<file path="config.mk">
export PLATFORM = ihp-sg13g2
export DESIGN_NAME = uart_rx_sampler
export DESIGN_NICKNAME = d
export VERILOG_FILES = /design/src/rtl/uart_rx_sampler.sv
export SDC_FILE = /design/constraint.sdc
export NUM_CORES = 1
export LEC_CHECK = 0
export BUFFER_PORTS_ARGS = -buffer_cell sg13g2_buf_2
export CAP_MARGIN = 10
export CORE_UTILIZATION = 57
export DETAILED_ROUTE_END_ITERATION = 12
export GPL_TIMING_DRIVEN = 0
export HOLD_SLACK_MARGIN = 0.1
export PLACE_DENSITY = 0.85
export SLEW_MARGIN = 10
export SYNTH_ARGS = -nofsm -noshare
export SYNTH_HDL_FRONTEND = slang
export SYNTH_SLANG_ARGS = --single-unit
export TNS_END_PERCENT = 20
</file>
<file path="constraint.sdc">
create_clock -name clk -period 1.8 [get_ports clk]
set_clock_uncertainty 0.1 [all_clocks]
set_input_delay 0.09 -clock clk [delete_from_list [all_inputs] [get_ports clk]]
set_output_delay 0.09 -clock clk [all_outputs]
set_load 0.01 [all_outputs]
</file>
<file path="src/rtl/uart_rx_sampler.sv">
// UART receive front end: 16x oversampled start-bit detection with glitch
// rejection, mid-bit sampling, optional parity, stop-bit check and a
// valid/ready character output.
module uart_rx_sampler #(
  parameter int unsigned DATA_BITS = 8
) (
  input  logic                 clk,
  input  logic                 rst,
  input  logic                 i_os_tick,
  input  logic                 i_rx_in,
  input  logic                 i_parity_en,
  input  logic                 i_parity_odd,
  output logic [DATA_BITS-1:0] o_rx_data,
  output logic                 o_rx_valid,
  input  logic                 i_rx_ready,
  output logic                 o_frame_err,
  output logic                 o_parity_err,
  output logic                 o_overrun,
  output logic                 o_busy
);

  typedef enum logic [2:0] {StIdle, StStart, StData, StParity, StStop} state_e;

  state_e               r_state, w_state_next;
  logic                 r_sync1, r_sync2;
  logic                 w_rxs;
  logic [3:0]           r_tick_cnt, w_tick_cnt_next;
  logic [2:0]           r_bit_idx, w_bit_idx_next;
  logic [DATA_BITS-1:0] r_shift, w_shift_next;
  logic                 r_par_en, w_par_en_next;
  logic                 r_par_odd, w_par_odd_next;
  logic                 r_par_err_pend, w_par_err_pend_next;
  logic                 w_complete, w_frame_err_next, w_accept;

  logic [DATA_BITS-1:0] r_rx_data;
  logic                 r_rx_valid, r_frame_err, r_parity_err, r_overrun;

  assign w_rxs    = r_sync2;
  assign w_accept = r_rx_valid & i_rx_ready;

  // Two-flop synchronizer for the asynchronous line; idles high.
  always_ff @(posedge clk or negedge rst) begin
    if (!rst) begin
      r_sync1 <= 1'b1;
      r_sync2 <= 1'b1;
    end else begin
      r_sync1 <= i_rx_in;
      r_sync2 <= r_sync1;
    end
  end

  // Frame FSM and datapath state registers.
  always_ff @(posedge clk or negedge rst) begin
    if (!rst) begin
      r_state        <= StIdle;
      r_tick_cnt     <= 4'd0;
      r_bit_idx      <= 3'd0;
      r_shift        <= '0;
      r_par_en       <= 1'b0;
      r_par_odd      <= 1'b0;
      r_par_err_pend <= 1'b0;
    end else begin
      r_state        <= w_state_next;
      r_tick_cnt     <= w_tick_cnt_next;
      r_bit_idx      <= w_bit_idx_next;
      r_shift        <= w_shift_next;
      r_par_en       <= w_par_en_next;
      r_par_odd      <= w_par_odd_next;
      r_par_err_pend <= w_par_err_pend_next;
    end
  end

  // Next-state logic; everything advances only on the oversampling strobe.
  always_comb begin
    w_state_next        = r_state;
    w_tick_cnt_next     = r_tick_cnt;
    w_bit_idx_next      = r_bit_idx;
    w_shift_next        = r_shift;
    w_par_en_next       = r_par_en;
    w_par_odd_next      = r_par_odd;
    w_par_err_pend_next = r_par_err_pend;
    w_complete          = 1'b0;
    w_frame_err_next    = 1'b0;
    case (r_state)
      StIdle: begin
        w_tick_cnt_next = 4'd0;
        if (i_os_tick && !w_rxs) w_state_next = StStart;
      end
      StStart: begin
        if (i_os_tick) begin
          if (r_tick_cnt == 4'd7) begin
            w_tick_cnt_next = 4'd0;
            if (w_rxs) begin
              // Line went back high before mid start bit: treat as a glitch.
              w_state_next = StIdle;
            end else begin
              w_state_next        = StData;
              w_bit_idx_next      = 3'd0;
              w_shift_next        = '0;
              w_par_en_next       = i_parity_en;
              w_par_odd_next      = i_parity_odd;
              w_par_err_pend_next = 1'b0;
            end
          end else begin
            w_tick_cnt_next = r_tick_cnt + 4'd1;
          end
        end
      end
      StData: begin
        if (i_os_tick) begin
          w_tick_cnt_next = r_tick_cnt + 4'd1;
          if (r_tick_cnt == 4'd15) begin
            // Shift in from the top so the first line bit ends up in the LSB.
            w_shift_next   = {w_rxs, r_shift[DATA_BITS-1:1]};
            w_bit_idx_next = r_bit_idx + 3'd1;
            if (r_bit_idx == 3'(DATA_BITS - 1)) begin
              w_state_next = r_par_en ? StParity : StStop;
            end
          end
        end
      end
      StParity: begin
        if (i_os_tick) begin
          w_tick_cnt_next = r_tick_cnt + 4'd1;
          if (r_tick_cnt == 4'd15) begin
            w_par_err_pend_next = ((^r_shift) ^ w_rxs) != r_par_odd;
            w_state_next        = StStop;
          end
        end
      end
      StStop: begin
        if (i_os_tick) begin
          w_tick_cnt_next = r_tick_cnt + 4'd1;
          if (r_tick_cnt == 4'd15) begin
            // Re-arm at mid stop bit so back-to-back frames are caught.
            w_frame_err_next = ~w_rxs;
            w_complete       = 1'b1;
            w_tick_cnt_next  = 4'd0;
            w_state_next     = StIdle;
          end
        end
      end
      default: w_state_next = StIdle;
    endcase
  end

  // Output holding register; a same-edge accept frees the slot for the new frame.
  always_ff @(posedge clk or negedge rst) begin
    if (!rst) begin
      r_rx_data    <= '0;
      r_rx_valid   <= 1'b0;
      r_frame_err  <= 1'b0;
      r_parity_err <= 1'b0;
      r_overrun    <= 1'b0;
    end else begin
      r_overrun <= 1'b0;
      if (w_complete && (!r_rx_valid || w_accept)) begin
        r_rx_data    <= r_shift;
        r_frame_err  <= w_frame_err_next;
        r_parity_err <= r_par_err_pend;
        r_rx_valid   <= 1'b1;
      end else if (w_complete) begin
        r_overrun <= 1'b1;
      end else if (w_accept) begin
        r_rx_valid <= 1'b0;
      end
    end
  end

  assign o_rx_data    = r_rx_data;
  assign o_rx_valid   = r_rx_valid;
  assign o_frame_err  = r_frame_err;
  assign o_parity_err = r_parity_err;
  assign o_overrun    = r_overrun;
  assign o_busy       = (r_state != StIdle);

endmodule

</file>
==> impl_metrics.py, run 1 <==
metrics = {
    "clocking": {
        "cts-buffers-inserted": 9,
        "cts-root-buf": "sg13g2_buf_4",
        "later_pin_clock_latency_in_the_skew_report_ns": 0.22,
        "cts.htree.levels": 3,
        "worst_setup_hold_path_clk_slew_ns": 0.04,
        "max-clock-path-buffers": 2,
        "tritoncts": "built",
        "tritoncts_num_sinks": 35,
        "postCtsResizedCells": 0,
    },
    "global_routing": {
        "grt_overflow_total": 0,
        "grt_pass1_vias": 1335,
        "grt_pass1_wl_um": 8260,
        "globalRouteTotalUtil_pct": 6.38,
        "largest_net_degree_at_the_start_of_global_routing": 9,
        "antenna_violations_before_repair": 0,
    },
    "power": {
        "p_per_area_nw_per_um2": 546,
        "ir_worst_vdd_v": 0.00540,
        "fin_total_pwr_mw": 1.96,
        "static-leakage-power_nw": 126,
    },
    "detailed_routing": {
        "post_drt_wl_per_cell_um": 23.6,
        "detailedRoute.firstPassIterationCount": 4,
        "topRoutingLayerUsed": "Metal4",
        "routed-wl-metal3_um": 2030,
        "route.final.wire_length_um": 5010,
        "drc": 0,
        "wirelength_metal2_um": 2840,
        "drt_first_iter_violations": 52,
        "route.vias.total": 1293,
        "detail-route-antenna-nets": 0,
        "detailroute.wirelength.metal4_um": 152,
        "drt-vias-per-instance": 6.10,
    },
    "worst_setup_path": {
        "timing.critical_path.fanout_max": 8,
        "timing.critical_path.required_ns": 1.80,
        "worst_r2r_startpoint": "r_tick_cnt[1]",
        "cp-startpoint": "i_os_tick",
        "worst_r2r_path_depth": 9,
        "start_kind": "input port",
        "endpoint_kind": "flop",
        "timing_worst_setup_path_type": "in -> reg",
        "arrival_time_reported_for_the_critical_path_endpoint_ns": 1.67,
    },
    "floorplanning": {
        "well_tap_count": 0,
        "starting_density_of_the_core_pct": 58.5,
        "boundaryPins": 20,
        "chipHeight_um": 108,
        "die_span_x_um": 108,
        "placement_rows": 19,
        "core_region_area_um2": 5240,
        "die_area_um2": 11700,
    },
    "synthesis": {
        "syn-cell-area_um2": 3060,
        "synthesis.nets": 167,
        "yosys_warnings": 1,
        "syn-instance-count": 160,
        "post_synth.cell_area_avg_um2": 19.2,
        "synth_seq_cells": 35,
        "yosysUniqueCellTypes": 29,
        "yosysSeqAreaShare_pct": 56.0,
    },
    "timing": {
        "final-max-slew-violation-count": 0,
        "finalSetupTns_ns": 0,
        "final_count_of_hold_timing_violations": 0,
        "setup_viol_count_final": 0,
        "setup_repair_after_global_routing_missed_its_margin": "false",
        "timing.slew.headroom_pct": 87.1,
        "final.period_utilization_pct": 93.1,
        "final.min_clock_period_ns": 1.68,
        "worstMarginPinSlew_ns": 0.322,
        "number_of_max_fanout_violations_in_the_final_report": 0,
        "fmax_mhz": 597,
    },
    "finish": {
        "area_growth_pct": 16.8,
        "diodes": 0,
        "post_route_cells_drive_above_1_share_pct": 16.5,
        "stdcell_area_um2": 3580,
        "design.final.nets": 216,
        "core_utilization_of_the_finished_layout_pct": 68.3,
    },
    "place": {
        "hpwl_um": 3640,
        "routabilityCongestion": 0.478,
        "buffer_ports.inserted": 19,
        "dpl_cell_area_um2": 3320,
    },
    "outcome": {
        "status": "completed",
    },
    "worst_hold_path": {
        "whs_path_depth": 0,
        "min_from": "r_sync1",
        "timing.hold.worst.class": "reg -> reg",
    },
    "run": {
        "max_cap_violations": 0,
    },
}
worst max-delay path, stage by stage:
cell and delay [ns]:
sg13g2_dlygate4sd3_1 0.34, sg13g2_buf_2 0.08, sg13g2_nand4_1 0.11, sg13g2_buf_2 0.12, sg13g2_or2_1 0.11, sg13g2_buf_4 0.09, sg13g2_or2_2 0.15, sg13g2_nor2b_2 0.06
sg13g2_buf_8 0.08, sg13g2_buf_1 0.22, sg13g2_mux2_1 0.22
flip-flops by register name, indices dropped and copies added (netlist names), 3 cells and up:
| name | count |
|---|---|
| o_rx_data | 8 |
| r_bit_idx | 3 |
| r_shift | 8 |
| r_state | 3 |
| r_tick_cnt | 4 |
area by class of cell:
cell class	count	area [um^2]
flip-flops and latches	35	1710
fillers	230	1660
multi-input cells	112	1240
repair buffers	38	357
clock buffers	9	131
plain buffers	6	68.9
inverters	7	38.1
clock inverters	5	27.2
worst paths after layout:
path                                      end  slack [ns]
worst max-delay path              o_frame_err        0.12
worst min-delay path                  r_sync2        0.11
worst max register to register    o_frame_err        0.19
worst min register to register        r_sync2        0.11
max in group asynchronous        o_parity_err        1.10
min in group asynchronous       r_tick_cnt[3]        0.13
through the flow:
step	setup slack, ns	std cells	hold WS (ns)
finish	0.125	212	0.113
floorplan	0.512	160	0.0408
global placement	0.410	179	0.0840
detailed placement	0.0729	190	0.0986
CTS	0.0237	209	0.113
global route	0.0542	212	0.122
routing by layer:
metal / track usage [%] / vias up
Metal5: 0 / -
Metal4: 0.244 / 0
Metal3: 8.69 / 28
Metal2: 17.9 / 584
Metal1: - / 681
logic make-up (layout without fill, tap and decap cells):
family          after synthesis  in the layout  share of synthesized area (%)
simple gates                 61             61                           18.1
mux                          13             13                           7.70
xor+xnor                     11             11                           5.21
compound gates               27             27                           9.53
buf+inv                      13             65                           3.49
flops                        35             35                           56.0
cell usage after synthesis:
| library cell | count | area, um^2 |
|---|---|---|
| sg13g2_nor2b_1 | 14 | 127 |
| sg13g2_mux2_1 | 13 | 236 |
| sg13g2_or2_1 | 2 | 18.1 |
| sg13g2_nor2b_2 | 1 | 12.7 |
| sg13g2_dfrbpq_1 | 35 | 1710 |
| sg13g2_buf_2 | 1 | 9.07 |
| sg13g2_nor2_1 | 6 | 43.5 |
| sg13g2_or2_2 | 1 | 10.9 |
| sg13g2_a21o_1 | 9 | 114 |
| sg13g2_a221oi_1 | 2 | 29.0 |
| sg13g2_xnor2_1 | 8 | 116 |
| sg13g2_buf_8 | 1 | 23.6 |
| sg13g2_and4_1 | 1 | 14.5 |
| sg13g2_nand3b_1 | 2 | 25.4 |
| sg13g2_buf_4 | 1 | 14.5 |
| sg13g2_nor3_1 | 5 | 45.4 |
| sg13g2_a22oi_1 | 2 | 21.7 |
| sg13g2_xor2_1 | 3 | 43.5 |
| sg13g2_o21ai_1 | 8 | 72.6 |
| sg13g2_nor2_2 | 1 | 10.9 |
| sg13g2_nand2_1 | 9 | 65.3 |
| sg13g2_a21oi_1 | 6 | 54.4 |
| sg13g2_inv_1 | 7 | 38.1 |
| sg13g2_nand2b_1 | 8 | 72.6 |
| sg13g2_buf_1 | 3 | 21.8 |
| sg13g2_or3_1 | 1 | 12.7 |
| sg13g2_nand4_1 | 3 | 32.7 |
| sg13g2_nand3_1 | 5 | 45.4 |
| sg13g2_and2_1 | 2 | 18.1 |
power breakdown:
part | internal (mW) | total, mW | switching, mW
clock network | 0.191 | 0.378 | 0.186
logic | 0.155 | 0.329 | 0.174
registers | 1.18 | 1.25 | 0.0690
total | 1.53 | 1.96 | 0.430
cells in the final DEF, fill, tap and decap left out:
cell type,n
sg13g2_and2_1,2
sg13g2_a21o_1,9
sg13g2_nor3_1,5
sg13g2_nor2_2,1
sg13g2_nand2b_1,8
sg13g2_or2_1,2
sg13g2_a22oi_1,2
sg13g2_nand3_1,5
sg13g2_buf_8,1
sg13g2_or2_2,1
sg13g2_nand2_1,9
sg13g2_xor2_1,3
sg13g2_a221oi_1,2
sg13g2_a21oi_1,6
sg13g2_or3_1,1
sg13g2_nor2_1,6
sg13g2_nand4_1,3
sg13g2_dlygate4sd3_1,5
sg13g2_and4_1,1
sg13g2_nor2b_1,14
sg13g2_buf_1,16
sg13g2_o21ai_1,8
sg13g2_mux2_1,13
sg13g2_buf_4,10
sg13g2_buf_2,21
sg13g2_nor2b_2,1
sg13g2_inv_1,12
sg13g2_xnor2_1,8
sg13g2_dfrbpq_1,35
sg13g2_nand3b_1,2
repair_timing:
action	4_1_cts	5_1_grt
setup endpoints to repair	0	8
setup buffers	0	3
hold buffers	5	0
endpoints found under the hold margin	6	0
Note: power is estimated with default switching activity, not from simulation.
==> run 2, diff against run 1 <==
--- a/config.mk
+++ b/config.mk
@@ -5,6 +5,7 @@
 export SDC_FILE = /design/constraint.sdc
 export NUM_CORES = 1
 export LEC_CHECK = 0
+export ABC_AREA = 1
 export BUFFER_PORTS_ARGS = -buffer_cell sg13g2_buf_2
 export CAP_MARGIN = 10
 export CORE_UTILIZATION = 57
==> run 2 against run 1 <==
  * Area after synthesis up 1.2%
  * Utilization up 0.79 points
  * Sequential power about the same
  * Die area up 0.84%
  * Global-route usage about the same
  * Design area up 1.8%
  * Register-to-register slack better by 0.14 ns
  * Sequential share of layout area down 0.86 points
  * Final cell count up 20%
  * First-iteration DRC count down 35%
  * Via count up 6.2%
  * Critical endpoint is now r_par_odd
  * Largest cell class unchanged
==> impl_metrics.py, run 2 <==
metrics = {
    "detailed_routing": {
        "route.vias.total": 1373,
        "route.final.wire_length_um": 5100,
        "post_drt_wl_per_cell_um": 20.1,
        "drc": 0,
        "drt_first_iter_violations": 34,
        "drt-vias-per-instance": 5.41,
        "detailedRoute.firstPassIterationCount": 4,
        "detail-route-antenna-nets": 0,
    },
    "synthesis": {
        "yosysSeqAreaShare_pct": 55.3,
        "yosysMostFrequentCell": "sg13g2_nand2_1",
        "netlist_top_cells_count": "56 x sg13g2_nand2_1, 35 x sg13g2_dfrbpq_1, 27 x sg13g2_inv_1",
        "synthDominantAreaCellType": "sg13g2_dfrbpq_1",
        "post_synth.cell_area_avg_um2": 15.3,
        "syn-instance-count": 203,
        "biggest_area_contributors_in_the_synthesized_netlist": "sg13g2_dfrbpq_1 55%, sg13g2_nand2_1 13%, sg13g2_o21ai_1 5.0%, sg13g2_inv_1 4.7%, sg13g2_nor2_1 3.5%",
        "synth.top_cell.area_share_pct": 55.3,
        "yosys_warnings": 1,
        "synthesis.nets": 210,
        "syn-cell-area_um2": 3100,
        "yosysUniqueCellTypes": 24,
        "synth_seq_cells": 35,
        "ys.flop_type": "sg13g2_dfrbpq_1",
    },
    "floorplanning": {
        "boundaryPins": 20,
        "core_region_area_um2": 5270,
        "chipHeight_um": 109,
        "die_span_x_um": 109,
        "die_area_um2": 11800,
        "placement_rows": 19,
        "well_tap_count": 0,
        "starting_density_of_the_core_pct": 58.8,
    },
    "power": {
        "static-leakage-power_nw": 124,
        "fin_total_pwr_mw": 1.94,
        "ir_worst_vdd_v": 0.00353,
        "p_per_area_nw_per_um2": 531,
    },
    "worst_setup_path": {
        "timing.critical_path.fanout_max": 5,
        "timing_worst_setup_path_type": "reg -> reg",
        "endpoint_kind": "flop",
        "arrival_time_reported_for_the_critical_path_endpoint_ns": 1.47,
        "timing.critical_path.required_ns": 1.80,
        "start_kind": "flop",
    },
    "timing": {
        "finalSetupTns_ns": 0,
        "number_of_max_fanout_violations_in_the_final_report": 0,
        "final.min_clock_period_ns": 1.47,
        "final_count_of_hold_timing_violations": 0,
        "setup_viol_count_final": 0,
        "final-max-slew-violation-count": 0,
        "worstMarginPinSlew_ns": 0.255,
        "setup_repair_after_global_routing_missed_its_margin": "false",
        "fmax_mhz": 680,
        "final.period_utilization_pct": 81.8,
        "timing.slew.headroom_pct": 89.8,
    },
    "clocking": {
        "cts.htree.levels": 3,
        "later_pin_clock_latency_in_the_skew_report_ns": 0.22,
        "postCtsResizedCells": 0,
        "ctsHoldBuffers": 9,
        "tritoncts": "built",
        "tritoncts_num_sinks": 35,
        "cts-buffers-inserted": 9,
        "cts-root-buf": "sg13g2_buf_4",
        "max-clock-path-buffers": 2,
        "postCtsSetupBuffers": 0,
        "worst_setup_hold_path_clk_slew_ns": 0.04,
    },
    "finish": {
        "most-common-layout-cells": "56 x sg13g2_nand2_1, 35 x sg13g2_dfrbpq_1, 32 x sg13g2_inv_1",
        "design.final.nets": 258,
        "area_growth_pct": 17.5,
        "final_common_cell": "sg13g2_nand2_1",
        "diodes": 0,
        "post_route_cells_drive_above_1_share_pct": 15.0,
        "fillerInstances": 244,
    },
    "global_routing": {
        "grt_pass1_vias": 1391,
        "grt_overflow_total": 0,
        "largest_net_degree_at_the_start_of_global_routing": 9,
        "grt_pass1_wl_um": 8300,
        "antenna_violations_before_repair": 0,
        "globalRouteTotalUtil_pct": 6.42,
    },
    "run": {
        "max_cap_violations": 0,
    },
    "place": {
        "buffer_ports.inserted": 19,
        "routabilityCongestion": 0.470,
        "hpwl_um": 3600,
    },
    "worst_hold_path": {
        "timing.hold.worst.class": "reg -> reg",
    },
    "outcome": {
        "status": "completed",
    },
}
run 2: cell types whose count changed in the layout (fill, tap and decap cells not counted), sizes merged, moves of 4 or more:
| cell | previous run | this run |
|---|---|---|
| nand2 | 9 | 58 |
| inv | 12 | 33 |
| mux2 | 13 | 1 |
| nor2b | 15 | 4 |
| nor2 | 7 | 17 |
| a21o | 9 | 0 |
| o21ai | 8 | 17 |
| buf | 48 | 41 |
| nand2b | 8 | 3 |
| a21oi | 6 | 10 |
| dlygate4sd3 | 5 | 9 |
run 2: path summary, 6_finish.rpt:
path / slack [ns] / to / cells after the start / start
setup / recovery: 0.33 / r_par_odd / 5 / r_tick_cnt[0]
hold / removal: 0.19 / o_rx_data[6] / 2 / o_rx_data[6]
setup reg to reg: 0.33 / r_par_odd / 5 / r_tick_cnt[0]
hold reg to reg: 0.19 / o_rx_data[6] / 2 / o_rx_data[6]
max in group asynchronous: 0.72 / r_tick_cnt[0] / 4 / rst
min in group asynchronous: 0.34 / r_tick_cnt[3] / 2 / rst
run 2: metrics by stage:
stage                     cells  utilization, %  hold slack (ns)  area, um^2  worst slack (ns)
after detailed placement    231            63.3           0.0871        3340             0.377
after global placement      222            62.1           0.0858        3270             0.529
final                       254            69.1            0.190        3650             0.328
after global routing        254            69.1            0.205        3650             0.173
after floorplan             203               -           0.0408        3100             0.701
after CTS                   254            69.1            0.193        3650             0.320
run 2: cell type report:
class                      count  area, um^2  share of cell area (%)
multi-input combinational    136        1190                    32.6
buffer                         4        47.2                    1.29
sequential                    35        1710                    47.0
clock buffer                   9         131                    3.58
timing repair buffer          37         385                    10.6
inverter                      28         154                    4.23
clock inverter                 5        27.2                   0.747
run 2: layer usage:
| layer | vias to the layer above | GRT usage (%) | wire (um) |
|---|---|---|---|
| Metal3 | 20 | 9.10 | 2000 |
| Metal4 | 0 | 0 | 128 |
| Metal2 | 589 | 17.8 | 2960 |
| Metal1 | 764 | - | - |
| Metal5 | - | 0 | 0 |
run 2: kinds of logic (layout without fill, tap and decap cells):
family | count (synthesis) | in the layout | share of synthesized area, %
AOI/OAI and AO/OA | 30 | 30 | 9.06
xor gates and xnor gates | 8 | 8 | 3.74
buffers and inverters | 32 | 83 | 6.49
DFF | 35 | 35 | 55.3
muxes | 1 | 1 | 0.585
and+or+nand+nor | 97 | 97 | 24.9
run 2: power by group:
| group | internal, mW | switching [mW] |
|---|---|---|
| combinational | 0.130 | 0.210 |
| clock | 0.191 | 0.184 |
| sequential | 1.17 | 0.0535 |
| total | 1.49 | 0.448 |
run 2: critical path, stage by stage, from the launching register on:
cell and delay [ns]:
sg13g2_dfrbpq_1 0.22, sg13g2_nand3_1 0.15, sg13g2_nor2_2 0.13, sg13g2_nand4_1 0.20, sg13g2_mux2_1 0.17, sg13g2_dlygate4sd3_1 0.38
==> run 3, diff against run 2 <==
==> constraint.sdc (replaced) <==
create_clock -name clk -period 1.41 [get_ports clk]
set_clock_uncertainty 0.1 [all_clocks]
set_input_delay 0.0705 -clock clk [delete_from_list [all_inputs] [get_ports clk]]
set_output_delay 0.0705 -clock clk [all_outputs]
set_load 0.01 [all_outputs]
==> run 3 against run 2 <==
  * Register-to-register slack got worse by 0.26 ns
  * Worst setup slack lost 0.26 ns
  * Hold slack about the same
  * Via count increased by 2.5%
  * Final cell count rose by 2.0%
  * Critical path depth up 5
  * Global-route usage is essentially flat
  * Sequential power up 28%
  * Power is 29% higher
  * Wire length is 4.1% higher
  * Clock power grew 28%
  * Largest power group unchanged
==> impl_metrics.py, run 3 (synthesis results as in run 2) <==
metrics = {
    "outcome": {
        "status": "completed",
    },
    "global_routing": {
        "grt_overflow_total": 0,
        "antenna_violations_before_repair": 0,
        "grt_pass1_vias": 1385,
        "globalRouteTotalUtil_pct": 6.41,
        "largest_net_degree_at_the_start_of_global_routing": 9,
        "grt_pass1_wl_um": 8280,
    },
    "detailed_routing": {
        "drt-vias-per-instance": 5.43,
        "routed-wl-metal3_um": 2090,
        "post_drt_wl_per_cell_um": 20.5,
        "detailedRoute.firstPassIterationCount": 4,
        "drc": 0,
        "route.final.wire_length_um": 5300,
        "wirelength_metal2_um": 3030,
        "detail-route-antenna-nets": 0,
        "route.vias.total": 1407,
        "detailroute.wirelength.metal4_um": 182,
        "drt_first_iter_violations": 43,
        "topRoutingLayerUsed": "Metal4",
    },
    "power": {
        "ir_worst_vdd_v": 0.00403,
        "fin_total_pwr_mw": 2.49,
        "p_per_area_nw_per_um2": 676,
        "static-leakage-power_nw": 120,
    },
    "floorplanning": {
        "starting_density_of_the_core_pct": 58.8,
        "boundaryPins": 20,
        "well_tap_count": 0,
        "core_region_area_um2": 5270,
        "chipHeight_um": 109,
        "die_area_um2": 11800,
        "die_span_x_um": 109,
        "placement_rows": 19,
    },
    "worst_setup_path": {
        "timing.critical_path.required_ns": 1.39,
        "timing_worst_setup_path_type": "reg -> reg",
        "cp_cell_sequence": "nand3_1, buf_1, nor2_2, inv_2, nor2_2, and2_2, nand2_2, buf_4, buf_2, o21ai_1",
        "critical_path.most_common_cell": "sg13g2_nor2_2",
        "critical_path.max_stage_delay_ns": 0.20,
        "timing.critical_path.fanout_max": 8,
        "endpoint_kind": "flop",
        "critical-path-slowest-cell": "sg13g2_dfrbpq_1",
        "start_kind": "flop",
        "arrival_time_reported_for_the_critical_path_endpoint_ns": 1.33,
    },
    "finish": {
        "post_route_cells_drive_above_1_share_pct": 18.9,
        "final_common_cell": "sg13g2_nand2_1",
        "area_growth_pct": 18.8,
        "stdcell_area_um2": 3690,
        "most-common-layout-cells": "56 x sg13g2_nand2_1, 34 x sg13g2_dfrbpq_1, 30 x sg13g2_inv_1",
        "design.final.nets": 263,
        "diodes": 0,
    },
    "clocking": {
        "tritoncts_num_sinks": 35,
        "max-clock-path-buffers": 2,
        "worst_setup_hold_path_clk_slew_ns": 0.04,
        "cts-root-buf": "sg13g2_buf_4",
        "cts.htree.levels": 3,
        "tritoncts": "built",
        "later_pin_clock_latency_in_the_skew_report_ns": 0.22,
        "cts-buffers-inserted": 9,
    },
    "timing": {
        "final-max-slew-violation-count": 0,
        "finalWorstSetupSlack_ns": 0.0640,
        "worstMarginPinSlew_ns": 0.255,
        "fmax_mhz": 743,
        "number_of_max_fanout_violations_in_the_final_report": 0,
        "timing.slew.headroom_pct": 89.8,
        "final.min_clock_period_ns": 1.35,
        "final.period_utilization_pct": 95.5,
        "final_count_of_hold_timing_violations": 0,
        "finalSetupTns_ns": 0,
        "setup_viol_count_final": 0,
    },
    "place": {
        "routabilityCongestion": 0.470,
        "dpl_cell_area_um2": 3340,
        "placement.setup.worst_slack_ns": -0.0129,
        "hpwl_um": 3600,
        "buffer_ports.inserted": 19,
    },
    "worst_hold_path": {
        "timing.hold.worst.class": "reg -> reg",
    },
    "run": {
        "max_cap_violations": 0,
    },
}
## run 3: path summary, 6_finish.rpt
path	from	end	cells past startpoint	slack, ns
min	o_rx_data[3]	o_rx_data[3]	2	0.19
max	r_tick_cnt[1]	o_rx_data[0]	10	0.06
max in group asynchronous	rst	r_tick_cnt[0]	4	0.35
max reg2reg	r_tick_cnt[1]	o_rx_data[0]	10	0.06
min reg2reg	o_rx_data[3]	o_rx_data[3]	2	0.19
min in group asynchronous	rst	r_tick_cnt[3]	2	0.31
## run 3: layout make-up
class	instances	area (um^2)
fill	249	1590
clock buffer	9	131
multi-input combinational	136	1200
inverter	28	158
buffer	4	47.2
timing repair buffer	42	412
sequential	35	1720
clock inverter	5	27.2
## run 3: critical path: cells and delay by family (launching register included)
kind            cells  cell delay, ns
simple gates        5            0.44
compound gates      1            0.11
buf+inv             4            0.35
flops               1            0.20
## run 3: report_power, final
group	internal, mW	switching [mW]
Sequential	1.49	0.0703
Clock	0.244	0.235
Combinational	0.173	0.276
## run 3: through the flow
stage          instances  utilization [%]  hold WS [ns]
2_1_floorplan        203                -        0.0213
3_3_place_gp         222             62.1        0.0788
3_5_place_dp         231             63.3        0.0811
4_1_cts              254             68.8         0.193
5_1_grt              259             69.9         0.205
6_report             259             69.9         0.190
## run 3: layer usage
layer,up-vias,track usage [%]
Metal5,-,0
Metal4,0,0
Metal3,23,9.01
Metal2,608,17.8
Metal1,776,-
## run 3: repair_timing
| item | in CTS | in global routing |
|---|---|---|
| hold buffers | 7 | 0 |
| endpoints found under the hold margin | 9 | 0 |
| setup endpoints to repair | 8 | 23 |
| resized for setup | 0 | 11 |
| pin swaps | 1 | 5 |
| setup buffers | 2 | 5 |
